--- src/rtl/fetch_sequencer.sv ---
// -----------------------------------------------------------------------------
// fetch_sequencer
//
// Control-side partner of the 16-bit program counter. Fetches the instruction
// at pc from instruction memory (req/ack). Jumps are resolved locally by
// pulsing the PC controls. All other instructions are handed to execute
// (valid/ready) and are followed by a PC increment.
//
// Per instruction: FETCH -> DECODE -> [ISSUE] -> STEP -> FETCH.
// HALT is terminal until reset.
//
// Opcode = ir[15:12], imm = {4'b0, ir[11:0]}:
//   F HALT, E JMPF (pc+imm), D JMPB (pc-imm), C BZF (z ? pc+imm : pc+1),
//   anything else is an ordinary instruction.
//
// Build option:
//   FETCH_TIMEOUT_EN  When defined, FETCH gives up after TIMEOUT request
//                     cycles without mem_ack. It then raises fetch_err
//                     (sticky) and halts. When undefined, FETCH waits
//                     forever and fetch_err is tied 0.
//
// Parameters:
//   TIMEOUT   fetch wait limit in cycles (1..255); only used with
//             FETCH_TIMEOUT_EN
//
// Ports:
//   clk, reset    clock; synchronous active-high reset
//   pc            current PC value (the PC register lives outside this block)
//   mem_addr      instruction address, combinationally equal to pc
//   mem_req       fetch request, held until mem_ack
//   mem_ack       memory response; mem_data is valid in the same cycle
//   mem_data      instruction word
//   z_flag        zero flag from execute, sampled in DECODE for BZF
//   ir            latched instruction word
//   ir_valid      ir offered to execute
//   ir_ready      execute accepts ir
//   inc/add/sub   one-hot, single-cycle PC controls
//   offset        PC offset operand; 0 unless add/sub is pulsing
//   halted        HALT reached (sticky until reset)
//   fetch_err     fetch timeout (sticky until reset)
// -----------------------------------------------------------------------------
module fetch_sequencer #(
   parameter int TIMEOUT = 15
) (
   input  logic        clk,
   input  logic        reset,
   input  logic [15:0] pc,
   output logic [15:0] mem_addr,
   output logic        mem_req,
   input  logic        mem_ack,
   input  logic [15:0] mem_data,
   input  logic        z_flag,
   output logic [15:0] ir,
   output logic        ir_valid,
   input  logic        ir_ready,
   output logic        inc,
   output logic        add,
   output logic        sub,
   output logic [15:0] offset,
   output logic        halted,
   output logic        fetch_err
);

   typedef enum logic [2:0] {
      S_FETCH,
      S_DECODE,
      S_ISSUE,
      S_STEP,
      S_HALT
   } state_t;

   // One PC update: which control to pulse and its operand.
   typedef struct packed {
      logic        inc;
      logic        add;
      logic        sub;
      logic [15:0] offset;
   } pc_step_t;

   localparam logic [3:0] OP_BZF  = 4'hC;
   localparam logic [3:0] OP_JMPB = 4'hD;
   localparam logic [3:0] OP_JMPF = 4'hE;
   localparam logic [3:0] OP_HALT = 4'hF;

   state_t     state;
   logic [3:0] opcode;
   logic [15:0] imm;
   logic       is_halt;
   logic       is_jump;
   pc_step_t   jump_step;

   assign mem_addr = pc;
   assign opcode   = ir[15:12];
   assign imm      = {4'h0, ir[11:0]};

   // Decode of the latched word.
   // Only meaningful in DECODE, which is the cycle z_flag is sampled.
   // A BZF that is not taken is still handled as a jump: it goes straight
   // to STEP with an inc and is never offered to execute.
   always_comb begin
      jump_step = '0;
      is_halt   = 1'b0;
      is_jump   = 1'b0;
      case (opcode)
         OP_HALT: is_halt = 1'b1;
         OP_JMPF: begin
            is_jump          = 1'b1;
            jump_step.add    = 1'b1;
            jump_step.offset = imm;
         end
         OP_JMPB: begin
            is_jump          = 1'b1;
            jump_step.sub    = 1'b1;
            jump_step.offset = imm;
         end
         OP_BZF: begin
            is_jump = 1'b1;
            if (z_flag) begin
               jump_step.add    = 1'b1;
               jump_step.offset = imm;
            end else begin
               jump_step.inc    = 1'b1;
            end
         end
         default: ;
      endcase
   end

`ifdef FETCH_TIMEOUT_EN
   // Counts request cycles without an ack. Cleared whenever FETCH is entered.
   logic [7:0] wait_cnt;
   logic       timeout_hit;

   assign timeout_hit = (wait_cnt == 8'(TIMEOUT - 1));
`else
   logic unused_timeout;

   assign unused_timeout = ^TIMEOUT;
   assign fetch_err      = 1'b0;
`endif

   always_ff @(posedge clk) begin
      if (reset) begin
         state    <= S_FETCH;
         mem_req  <= 1'b0;
         ir       <= '0;
         ir_valid <= 1'b0;
         inc      <= 1'b0;
         add      <= 1'b0;
         sub      <= 1'b0;
         offset   <= '0;
         halted   <= 1'b0;
`ifdef FETCH_TIMEOUT_EN
         fetch_err <= 1'b0;
         wait_cnt  <= '0;
`endif
      end else begin
         // PC controls are single-cycle pulses. They return to 0 unless
         // re-armed below.
         inc    <= 1'b0;
         add    <= 1'b0;
         sub    <= 1'b0;
         offset <= '0;

         case (state)
            S_FETCH: begin
               if (!mem_req) begin
                  // Only reachable in the first cycle after reset, because
                  // reset clears mem_req. Start requesting now; an ack that
                  // arrives without a request is ignored.
                  mem_req <= 1'b1;
               end else if (mem_ack) begin
                  ir      <= mem_data;
                  mem_req <= 1'b0;
                  state   <= S_DECODE;
`ifdef FETCH_TIMEOUT_EN
                  wait_cnt <= '0;
`endif
               end
`ifdef FETCH_TIMEOUT_EN
               else if (timeout_hit) begin
                  mem_req   <= 1'b0;
                  fetch_err <= 1'b1;
                  halted    <= 1'b1;
                  state     <= S_HALT;
               end else begin
                  wait_cnt <= wait_cnt + 8'd1;
               end
`endif
            end

            S_DECODE: begin
               if (is_halt) begin
                  halted <= 1'b1;
                  state  <= S_HALT;
               end else if (is_jump) begin
                  inc    <= jump_step.inc;
                  add    <= jump_step.add;
                  sub    <= jump_step.sub;
                  offset <= jump_step.offset;
                  state  <= S_STEP;
               end else begin
                  ir_valid <= 1'b1;
                  state    <= S_ISSUE;
               end
            end

            S_ISSUE: begin
               // ir is not written outside FETCH, so it stays stable
               // while offered.
               if (ir_ready) begin
                  ir_valid <= 1'b0;
                  inc      <= 1'b1;
                  state    <= S_STEP;
               end
            end

            S_STEP: begin
               // The pulse is visible during this cycle. The PC takes it at
               // the end of the cycle, so the next fetch addresses the new pc.
               mem_req <= 1'b1;
               state   <= S_FETCH;
`ifdef FETCH_TIMEOUT_EN
               wait_cnt <= '0;
`endif
            end

            S_HALT: ;

            default: state <= S_FETCH;
         endcase
      end
   end

endmodule

--- config.mk ---
export PLATFORM = ihp-sg13g2
export DESIGN_NAME = fetch_sequencer
export DESIGN_NICKNAME = d
export VERILOG_FILES = /design/src/rtl/fetch_sequencer.sv
export SDC_FILE = /design/constraint.sdc
export NUM_CORES = 1
export LEC_CHECK = 0
export ABC_AREA = 1
export CAP_MARGIN = 0
export CORE_MARGIN = 30
export CORE_UTILIZATION = 65
export DETAILED_ROUTE_END_ITERATION = 12
export DONT_BUFFER_PORTS = 1
export GPL_TIMING_DRIVEN = 0
export PLACE_DENSITY = 0.86
export SLEW_MARGIN = 20
export SYNTH_ARGS = -nofsm -noshare
export SYNTH_HDL_FRONTEND = slang
export SYNTH_SLANG_ARGS = --single-unit
--- constraint.sdc ---
create_clock -name clk -period 2.5 [get_ports clk]
set_clock_uncertainty 0.05 [all_clocks]
set_input_delay 0.5 -clock clk [delete_from_list [all_inputs] [get_ports clk]]
set_output_delay 0.5 -clock clk [all_outputs]
set_load 0.1 [all_outputs]
Word-level counts from Yosys, hierarchy flattened --
Cells that the tools add are included. W data, S select, Z words.
Storage, ports and cells: output and inout port bits 55, bits in registers 41
Cells by class: equal/unequal tests 13, reduce and logical (&&, ||, !) cells 10, multiplexer cells 26, bitwise logic cells 3
Operator list (count):
- $pmux W12 S2 | 1
- $eq A4 B4 Y1 const B | 4
- $mux W1 | 15
- $mux W12 | 1
- $mux W3 | 4
- $pmux W3 S4 | 1
- $ne A2 B2 Y1 const B | 5
- $pmux W1 S2 | 4
- $reduce_and A4 Y1 | 2
- $eq A3 B2 Y1 const B | 2
- $reduce_bool A2 Y1 | 2
- $reduce_or A4 Y1 | 1
- $eq A3 B1 Y1 const B | 1
- $eq A3 B3 Y1 const B | 1
- $logic_not A3 Y1 | 1
- $not A1 Y1 | 3
- $reduce_and A3 Y1 | 1
- $reduce_or A3 Y1 | 1
- $reduce_and A2 Y1 | 1
- $reduce_or A2 Y1 | 1

Logic depth before layout (Yosys ltp) --
Gate-level depths: netlist of the first run.
depth in word-level cells 6, depth in mapped cells 6, depth with buffers taken out 6

Least setup slack after synthesis of the first run --
OpenSTA, ideal clock, no wires.
path kind input to output, from in pc[0], to out mem_addr[0], buffers on the path 1, cell stages on the path 1, arrival 0.821 ns, path slack 1.129 ns, cells stage by stage buf_1
RTL lines:
- from (decl) | line 47 | input logic [15:0] pc,
- to (decl) | line 48 | output logic [15:0] mem_addr,
No word-level cell between the ends.

Worst setup path in the final report of the first run --
from reg ir[15], to reg offset[5]
On the way: word-level cells in the longest chain between the ends 5
Ends and longest elaborated chain:
- from (decl) | line 53 | output logic [15:0] ir,
- from (signal assigned) | line 173 | ir <= mem_data;
- $eq A4 B4 Y1 | line 104 | case (opcode)
- $reduce_or A3 Y1 (no line)
- $mux W1 | line 104
- $not A1 Y1 (no line)
- $reduce_or A4 Y1 (no line)
- to (signal assigned) | line 200 | offset <= jump_step.offset;
- to (decl) | line 59 | output logic [15:0] offset,
Parallel ways exist; a longest one is shown, timed or not. A chain may end at the register's enable or synchronous reset.

==> reports/summary.txt, run 1 <==
startpoint types = flop
max-fanout violation count = 0
placed cells = 224
Hold Vio Cnt, Final = 0
initial antenna violation count = 0
post-synthesis sequential area ratio = 60.2%
Row Count = 17
wire per inst = 30.7 um
commonest cells in the netlist = dfrbpq_1, a21oi_1, inv_1, buf_1, o21ai_1
Data arrival, critical path = 1.72 ns
CP endpoint kind = flop
Antenna Violating Nets Remaining = 0
fmax = 0.602 GHz
Post-CTS Setup Bufs = 0
CP required = 2.56 ns
clk root buf = buf_2
setup TNS = 0 ns
max-slew violations = 0
Starting DRT DRC Count = 90
ys flop type = dfrbpq_1
H-tree depth = 3
drt first pass iters = 4
I/O pin count = 92
max-cap violations = 0
Initial Utilization = 69.3%
Vias = 1263
hold_buf cts = 0
cell with the most instances after synthesis = dfrbpq_1
Synth Instances = 177
Yosys top cell area share = 60.2%
clock sink total = 37
status = completed
Max Buffers Root-to-Sink = 2
non-filler instance count after layout = 236
Unique masters post-synth = 21
Port Buf Inserts = 0
cells along the critical path = nand2_1 > nor2_1 > nand2b_1 > nand2_1 > buf_4 > buf_1 > and3_1
number of remaining DRC errors = 0
Via density = 5.35
die height = 128 um
Power Dens Cells = 406 nW/um^2
Most Frequent Cell on Critical Path = nand2_1
Final min period = 1.66 ns
All-Layer GR Usage = 6.11%
DR WL Metal3 = 3160 um
CTS tree = done
max incr delay on CP = 0.50 ns
Setup Crit Path Kind = reg2reg
proportion of layout cells with a drive suffix above 1 = 8.90%
fin nets = 272
filler instances = 168
Hold Crit Class = in2reg
n_diodes = 0
worst-path fanout max = 8
P&R area growth vs syn = 14.6%
GP Congestion = 0.620
Avg Inst Size Synth = 17.0 um^2
CTS buffer count = 9
Worst-path clk slew = 0.07 ns
Synth area leader = dfrbpq_1
CTS resizes = 0
die width = 128 um
relative slew slack = 80.3%
WHS = 0.337 ns
LEAKAGE = 76.0 nW
wl on Metal2 = 3960 um
wire length of the first global-routing pass = 10200 um
endpoints failing setup = 0
core area = 4350 um^2
post-synthesis cell area = 3010 um^2
IR drop worst, VDD = 0.00311 V
worst skew pair latency = 0.25 ns
Period Utilization, post-route = 66.4%
Metal4 WL post-DR = 135 um
flops & latches, synth = 37
largest net degree at the start of global routing = 9
measured slew at the worst slew-check pin = 0.494 ns
number of global-route vias before repair = 1251
highest metal used = Metal4
drt total wl = 7250 um
Syn. warnings = 1
die area = 16400 um^2
Tap Cells = 0
DP Wirelength = 6350 um
RSZ-0062 raised after global routing = no
crit path max-delay cell type = dfrbpq_1
total gr overflow = 0
Area contributors post-synth = dfrbpq_1, a21oi_1, o21ai_1, buf_1, and3_1
==> routing by layer <==
layer / up-vias / GRT usage, %
Metal5: - / 0
Metal4: 0 / 0
Metal1: 658 / -
Metal3: 31 / 9.44
Metal2: 574 / 15.7
==> cells by family after synthesis <==
kind of cell / Yosys count / synth area share [%]
other: 2 / 0.482
DFF: 37 / 60.2
buffers and inverters: 54 / 12.7
AOI/OAI and AO/OA: 42 / 12.7
and+or+nand+nor: 42 / 14.0
==> state kept, by name (all words and copies together), names as in the netlist <==
register and cells:
add 1, halted 1, inc 1, ir 16, ir_valid 1, mem_req 1
offset 12, state 3, sub 1
==> area by class of cell <==
| class | count | area, um^2 | share of cell area [%] |
|---|---|---|---|
| plain buffers | 29 | 243 | 7.05 |
| clock buffers | 9 | 81.6 | 2.37 |
| clock inverters | 3 | 16.3 | 0.473 |
| inverters | 25 | 138 | 4.00 |
| multi-input cells | 84 | 804 | 23.3 |
| flip-flops and latches | 37 | 1810 | 52.5 |
| tie cells | 42 | 305 | 8.83 |
| repair buffers | 7 | 50.8 | 1.47 |
==> cells in the final DEF (no fill, tap or decap), types with 2 or more instances in the layout <==
| master | n |
|---|---|
| dfrbpq_1 | 37 |
| o21ai_1 | 18 |
| tiehi | 37 |
| nand2_1 | 7 |
| nand3_1 | 7 |
| nand2b_1 | 2 |
| nor2_2 | 2 |
| inv_1 | 27 |
| a21oi_1 | 24 |
| and3_1 | 12 |
| nor2_1 | 3 |
| buf_1 | 29 |
| tielo | 5 |
| buf_2 | 14 |
| nand4_1 | 2 |
| nor3_1 | 5 |
==> worst max-delay path, delay by kind of cell (launching register included) <==
kind / cells / cell delay [ns]
buffers and inverters: 2 / 0.28
AND/OR/NAND/NOR: 5 / 0.72
flip-flops: 1 / 0.50
==> metrics by stage <==
stage          utilization (%)  area (um^2)  setup WS (ns)  power (mW)
3_3_place_gp              75.9         3300           1.10        1.20
2_1_floorplan                -         3300           1.13        1.17
6_report                  79.3         3450          0.840        1.40
5_1_grt                   79.3         3450          0.733        1.44
4_1_cts                   79.3         3450          0.862        1.40
3_5_place_dp              77.1         3350          0.882        1.21
==> worst paths after layout <==
check        cells past startpoint  slack, ns                    to             startpoint
max                              7       0.84  offset[5]$_SDFF_PP0_    ir[15]$_SDFFE_PP0P_
min                              2       0.34    ir[2]$_SDFFE_PP0P_            mem_data[2]
max reg2reg                      7       0.84  offset[5]$_SDFF_PP0_    ir[15]$_SDFFE_PP0P_
min reg2reg                      2       0.35  mem_req$_SDFFE_PP0P_  state[0]$_SDFFE_PP0P_
==> power breakdown <==
group	switching [mW]	internal (mW)	total, mW
Combinational	0.126	0.0394	0.165
Sequential	0.175	0.858	1.03
Clock	0.127	0.0744	0.202
Total	0.428	0.972	1.40
No activity file was read; power rests on OpenSTA's default activity.
==> run 2: changes to the inputs <==
- CORE_UTILIZATION: 65 -> 54
- PLACE_DENSITY: 0.86 -> 0.76
- clock period: 2.5 -> 1.52 ns (I/O delays scaled with it)
==> reports/summary.txt, run 2 (synthesis gave the netlist of run 1 again) <==
R2R Path Start = ir[14]$_SDFFE_PP0P_
cell area after placement = 3350 um^2 (unchanged)
Biggest register = ir
wire per inst = 31.0 um (+0.91%)
CP startpoint = ir[14]$_SDFFE_PP0P_
P&R area growth vs syn = 16.5%
Vias = 1208 (-4.4%)
fmax = 0.724 GHz (+20%)
Worst-path clk slew = 0.04 ns (-0.03 ns)
die width = 135 um (+5.2%)
max incr delay on CP = 0.35 ns (-0.15 ns)
CP endpoint = offset[9]$_SDFF_PP0_
Max Buffers Root-to-Sink = 2 (unchanged)
commonest cells after routing, fill and taps aside = tiehi, dfrbpq_1, buf_1
number of global-route vias before repair = 1193 (-4.6%)
Power Dens Cells = 688 nW/um^2 (+70%)
Largest register FFs = 16 (unchanged)
Post-CTS Setup Bufs = 0 (unchanged)
Final min period = 1.38 ns (-0.280 ns)
core area = 5340 um^2 (+23%)
max-fanout violation count = 0 (unchanged)
Core Util, Final = 65.7% (-14 points)
max-slew violations = 0 (unchanged)
Starting DRT DRC Count = 126 (+40%)
Data arrival, critical path = 1.43 ns (-0.29 ns)
RSZ-0062 raised after global routing = no
CTS buffer count = 9 (unchanged)
clock sink total = 37 (unchanged)
Antenna Violating Nets Remaining = 0 (unchanged)
max-cap violations = 0 (unchanged)
Hold Vio Cnt, Final = 0 (unchanged)
Most Frequent Cell on Critical Path = nand2_1
CTS tree = done
All-Layer GR Usage = 5.60% (-0.51 points)
drt total wl = 7320 um (+0.91%)
proportion of layout cells with a drive suffix above 1 = 11.0% (+2.1 points)
endpoints failing setup = 0 (unchanged)
commonest non-fill, non-tap cell in the layout = tiehi
startpoint types = flop
DR WL Metal3 = 3200 um (+1.4%)
status = completed
die area = 18100 um^2 (+11%)
worst-path fanout max = 8 (unchanged)
reg2reg end = offset[9]$_SDFF_PP0_
WHS = 0.165 ns (-0.172 ns)
H-tree depth = 3 (unchanged)
flop2flop setup slack = 0.14 ns (-0.70 ns)
Row Count = 19 (+2)
CP required = 1.57 ns (-0.99 ns)
Hold Crit Class = in2reg
highest metal used = Metal4
number of remaining DRC errors = 0 (unchanged)
Initial Utilization = 56.4% (-13 points)
hold_buf cts = 0 (unchanged)
Setup Crit Path Kind = reg2reg
I/O pin count = 92 (unchanged)
Period Utilization, post-route = 90.8% (+24 points)
crit path max-delay cell type = dfrbpq_2
Metal4 WL post-DR = 147 um (+8.9%)
clk root buf = buf_4
worst skew pair latency = 0.22 ns (-0.03 ns)
relative slew slack = 80.8% (+0.47 points)
LEAKAGE = 129 nW (+69%)
largest net degree at the start of global routing = 9 (unchanged)
Via density = 5.12 (-4.4%)
IR drop worst, VDD = 0.00401 V (+29%)
drt first pass iters = 4 (unchanged)
Pwr Total = 2.41 mW (+72%)
die height = 135 um (+5.2%)
GP Congestion = 0.590 (-4.8%)
fin nets = 272 (unchanged)
Port Buf Inserts = 0 (unchanged)
measured slew at the worst slew-check pin = 0.482 ns (-0.0118 ns)
cells along the critical path = nand2_1 > nor2_1 > nand2b_1 > nand2_1 > buf_4 > buf_1 > and3_1
final instance area = 3510 um^2 (+1.7%)
R2R depth = 7 (unchanged)
Largest regs = ir: 16 flops, offset: 12 flops, state: 3 flops
n_diodes = 0 (unchanged)
total gr overflow = 0 (unchanged)
DP Wirelength = 6380 um (+0.47%)
wl on Metal2 = 3970 um (+0.28%)
CP endpoint kind = flop
initial antenna violation count = 0 (unchanged)
wire length of the first global-routing pass = 10100 um (-0.35%)
Tap Cells = 0 (unchanged)
[run 2: report_power, final]
part	total [mW]	internal [mW]	switching (mW)
logic	0.270	0.0642	0.206
clock network	0.432	0.222	0.210
registers	1.71	1.42	0.287
total	2.41	1.71	0.703
[run 2: metal layers]
layer | global-route usage, % | up-vias
Metal5 | 0 | -
Metal4 | 0 | 0
Metal3 | 8.50 | 29
Metal2 | 14.6 | 516
Metal1 | - | 663
[run 2: through the flow]
| stage | setup WS [ns] | std cells | setup TNS, ns |
|---|---|---|---|
| after floorplan | 0.256 | 217 | 0 |
| after global placement | 0.107 | 217 | 0 |
| after detailed placement | -0.0662 | 224 | -0.490 |
| after CTS | 0.0356 | 236 | 0 |
| after global routing | 0.0465 | 236 | 0 |
| final | 0.139 | 236 | 0 |
[run 2: worst min-delay path by stage]
stage / from / to / slack [ns] / cells past startpoint
5_1_grt: reset / state[1]$_SDFFE_PP0P_ / 0.15 / 2
6_report: reset / state[1]$_SDFFE_PP0P_ / 0.17 / 2
4_1_cts: reset / state[1]$_SDFFE_PP0P_ / 0.15 / 2
2_1_floorplan: state[2]$_SDFFE_PP0P_ / state[2]$_SDFFE_PP0P_ / 0.28 / 2
3_3_place_gp: state[2]$_SDFFE_PP0P_ / state[2]$_SDFFE_PP0P_ / 0.30 / 2
3_5_place_dp: state[2]$_SDFFE_PP0P_ / state[2]$_SDFFE_PP0P_ / 0.33 / 2
[run 2: layout make-up]
type                    instances  area (um^2)
inverters                      25          138
multi-input cells              84          804
clock buffers                   9          131
tie cells                      42          305
repair buffers                  7         50.8
plain buffers                  29          243
clock inverters                 3         16.3
flip-flops and latches         37         1820
fillers                       276         1830
[run 2: repair_timing]
action                     in CTS  in global routing
setup endpoints to repair       8                 16
gates cloned                    0                  0
resized for setup               3                  2
[run 2: worst max-delay path: cells and delay by family, from the launching register on]
family | cells | cell delay (ns)
flops | 1 | 0.35
simple gates | 5 | 0.59
buf+inv | 2 | 0.26
==> run 3: changes to the inputs <==
- CORE_UTILIZATION: 54 -> 60
- PLACE_DENSITY: 0.76 -> 0.8
- clock period: 1.52 -> 1.4 ns (I/O delays scaled with it)
==> reports/summary.txt, run 3 (synthesis gave the netlist of run 1 again) <==
DP Wirelength = 6530 um (+2.3%)
core area = 4800 um^2 (-10%)
worst slack, placed = -0.240 ns (-0.174 ns)
CP required = 1.45 ns (-0.12 ns)
cell-internal power = 1.86 mW (+8.6%)
proportion of layout cells with a drive suffix above 1 = 12.7% (+1.7 points)
largest net degree at the start of global routing = 9 (unchanged)
number of global-route vias before repair = 1262 (+5.8%)
H-tree depth = 3 (unchanged)
flop2flop setup slack = 0.07 ns (-0.07 ns)
clk root buf = buf_4
Antenna Violating Nets Remaining = 0 (unchanged)
P&R area growth vs syn = 16.9%
commonest cells after routing, fill and taps aside = tiehi, dfrbpq_1, inv_1, buf_1, a21oi_1
drt total wl = 7480 um (+2.2%)
die area = 17100 um^2 (-5.6%)
Port Buf Inserts = 0 (unchanged)
Worst-path clk slew = 0.04 ns (about the same)
Post-CTS Setup Bufs = 0 (unchanged)
Vias = 1260 (+4.3%)
measured slew at the worst slew-check pin = 0.474 ns (-0.00783 ns)
clock sink total = 37 (unchanged)
Tap Cells = 0 (unchanged)
Setup Crit Path Kind = reg2reg
Final min period = 1.33 ns (-0.0499 ns)
sw frac = 29.2% (+0.088 points)
Max Buffers Root-to-Sink = 2 (unchanged)
number of remaining DRC errors = 0 (unchanged)
hold_buf cts = 0 (unchanged)
fmax = 0.751 GHz (+3.8%)
Initial Utilization = 62.7% (+6.4 points)
total gr overflow = 0 (unchanged)
drt first pass iters = 4 (unchanged)
RSZ-0062 raised after global routing = no
status = completed
Hold Crit Class = in2reg
Comb power frac = 11.3% (about the same)
IR drop worst, VDD = 0.00925 V (+130%)
CP endpoint kind = flop
setup TNS = 0 ns (unchanged)
Hold Vio Cnt, Final = 0 (unchanged)
worst skew pair latency = 0.22 ns (about the same)
Reg power frac = 70.9% (about the same)
WHS = 0.145 ns (-0.0196 ns)
clock power share = 17.9% (about the same)
commonest non-fill, non-tap cell in the layout = tiehi
worst-path fanout max = 8 (unchanged)
Pwr Total = 2.62 mW (+8.7%)
fin nets = 272 (unchanged)
Row Count = 18 (-1)
endpoints failing setup = 0 (unchanged)
wire per inst = 31.7 um (+2.2%)
Hold Crit Depth = 2 (unchanged)
max-slew violations = 0 (unchanged)
max-fanout violation count = 0 (unchanged)
die height = 131 um (-2.8%)
Largest regs = ir: 16 flops, offset: 12 flops, state: 3 flops
Largest register FFs = 16 (unchanged)
Net Sw Power = 0.766 mW (+9.1%)
R2R depth = 7 (unchanged)
wire length of the first global-routing pass = 10400 um (+2.6%)
Via density = 5.34 (+4.3%)
Biggest register = ir
I/O pin count = 92 (unchanged)
setup ws final = 0.0691 ns (-0.0701 ns)
relative slew slack = 81.1% (+0.31 points)
Core Util, Final = 73.3% (+7.6 points)
Starting DRT DRC Count = 101 (-20%)
GP Congestion = 0.570 (-3.4%)
n_diodes = 0 (unchanged)
Period Utilization, post-route = 95.1% (+4.2 points)
CTS tree = done
max-cap violations = 0 (unchanged)
startpoint types = flop
initial antenna violation count = 0 (unchanged)
All-Layer GR Usage = 5.94% (+0.35 points)
LEAKAGE = 98.2 nW (-24%)
Power Dens Cells = 745 nW/um^2 (+8.4%)
Data arrival, critical path = 1.38 ns (-0.05 ns)
CTS buffer count = 9 (unchanged)
die width = 131 um (-2.8%)
==> run 3: cell count changes in the layout (fill, tap and decap cells not counted) <==
cell / delta
buf_1: -2
nand2_2: +1
nor2_1: -1
nor2_2: +1
buf_2: +2
nand2_1: -1
==> run 3: final timing paths <==
kind	from	end
setup / recovery	ir[14]$_SDFFE_PP0P_	offset[6]$_SDFF_PP0_
hold reg to reg	state[2]$_SDFFE_PP0P_	state[2]$_SDFFE_PP0P_
hold / removal	mem_data[9]	ir[9]$_SDFFE_PP0P_
setup reg to reg	ir[14]$_SDFFE_PP0P_	offset[6]$_SDFF_PP0_
==> run 3: layout make-up <==
cell class | instances | area (um^2)
clock inverter | 3 | 16.3
inverter | 25 | 138
fill | 212 | 1280
timing repair buffer | 7 | 54.4
multi-input combinational | 84 | 811
clock buffer | 9 | 131
sequential | 37 | 1820
tie | 42 | 305
buffer | 29 | 243
==> run 3: power by group through the flow <==
stage	Sequential (mW)	Combinational, mW	Clock [mW]
after global routing	1.87	0.322	0.520
after global placement	1.87	0.274	0
after floorplan	1.84	0.248	0
after CTS	1.86	0.293	0.480
final	1.86	0.295	0.468
after detailed placement	1.87	0.292	0
==> run 3: what timing repair did <==
action,CTS,global route
setup endpoints to repair,22,8
cloned,0,0
pin swaps,0,0
gates resized for setup,6,3
==> run 3: worst max-delay path, cell delays in order, from the launching register on <==
cell      delay [ns]
dfrbpq_2        0.36
nand2_2         0.12
a21oi_1         0.14
nand2_2         0.09
nor2_2          0.11
buf_8           0.10
buf_2           0.12
and3_1          0.13
==> run 3: through the flow <==
stage	cells	instance area, um^2
after global placement	217	3300
final	236	3520
after detailed placement	224	3350
after global routing	236	3520
after floorplan	217	3300
after CTS	236	3510
==> run 3: layer usage <==
metal	track usage (%)	up-vias	routed length, um
Metal1	-	664	-
Metal2	15.6	550	4170
Metal3	8.75	44	3060
Metal4	0.210	2	246
Metal5	0	-	5
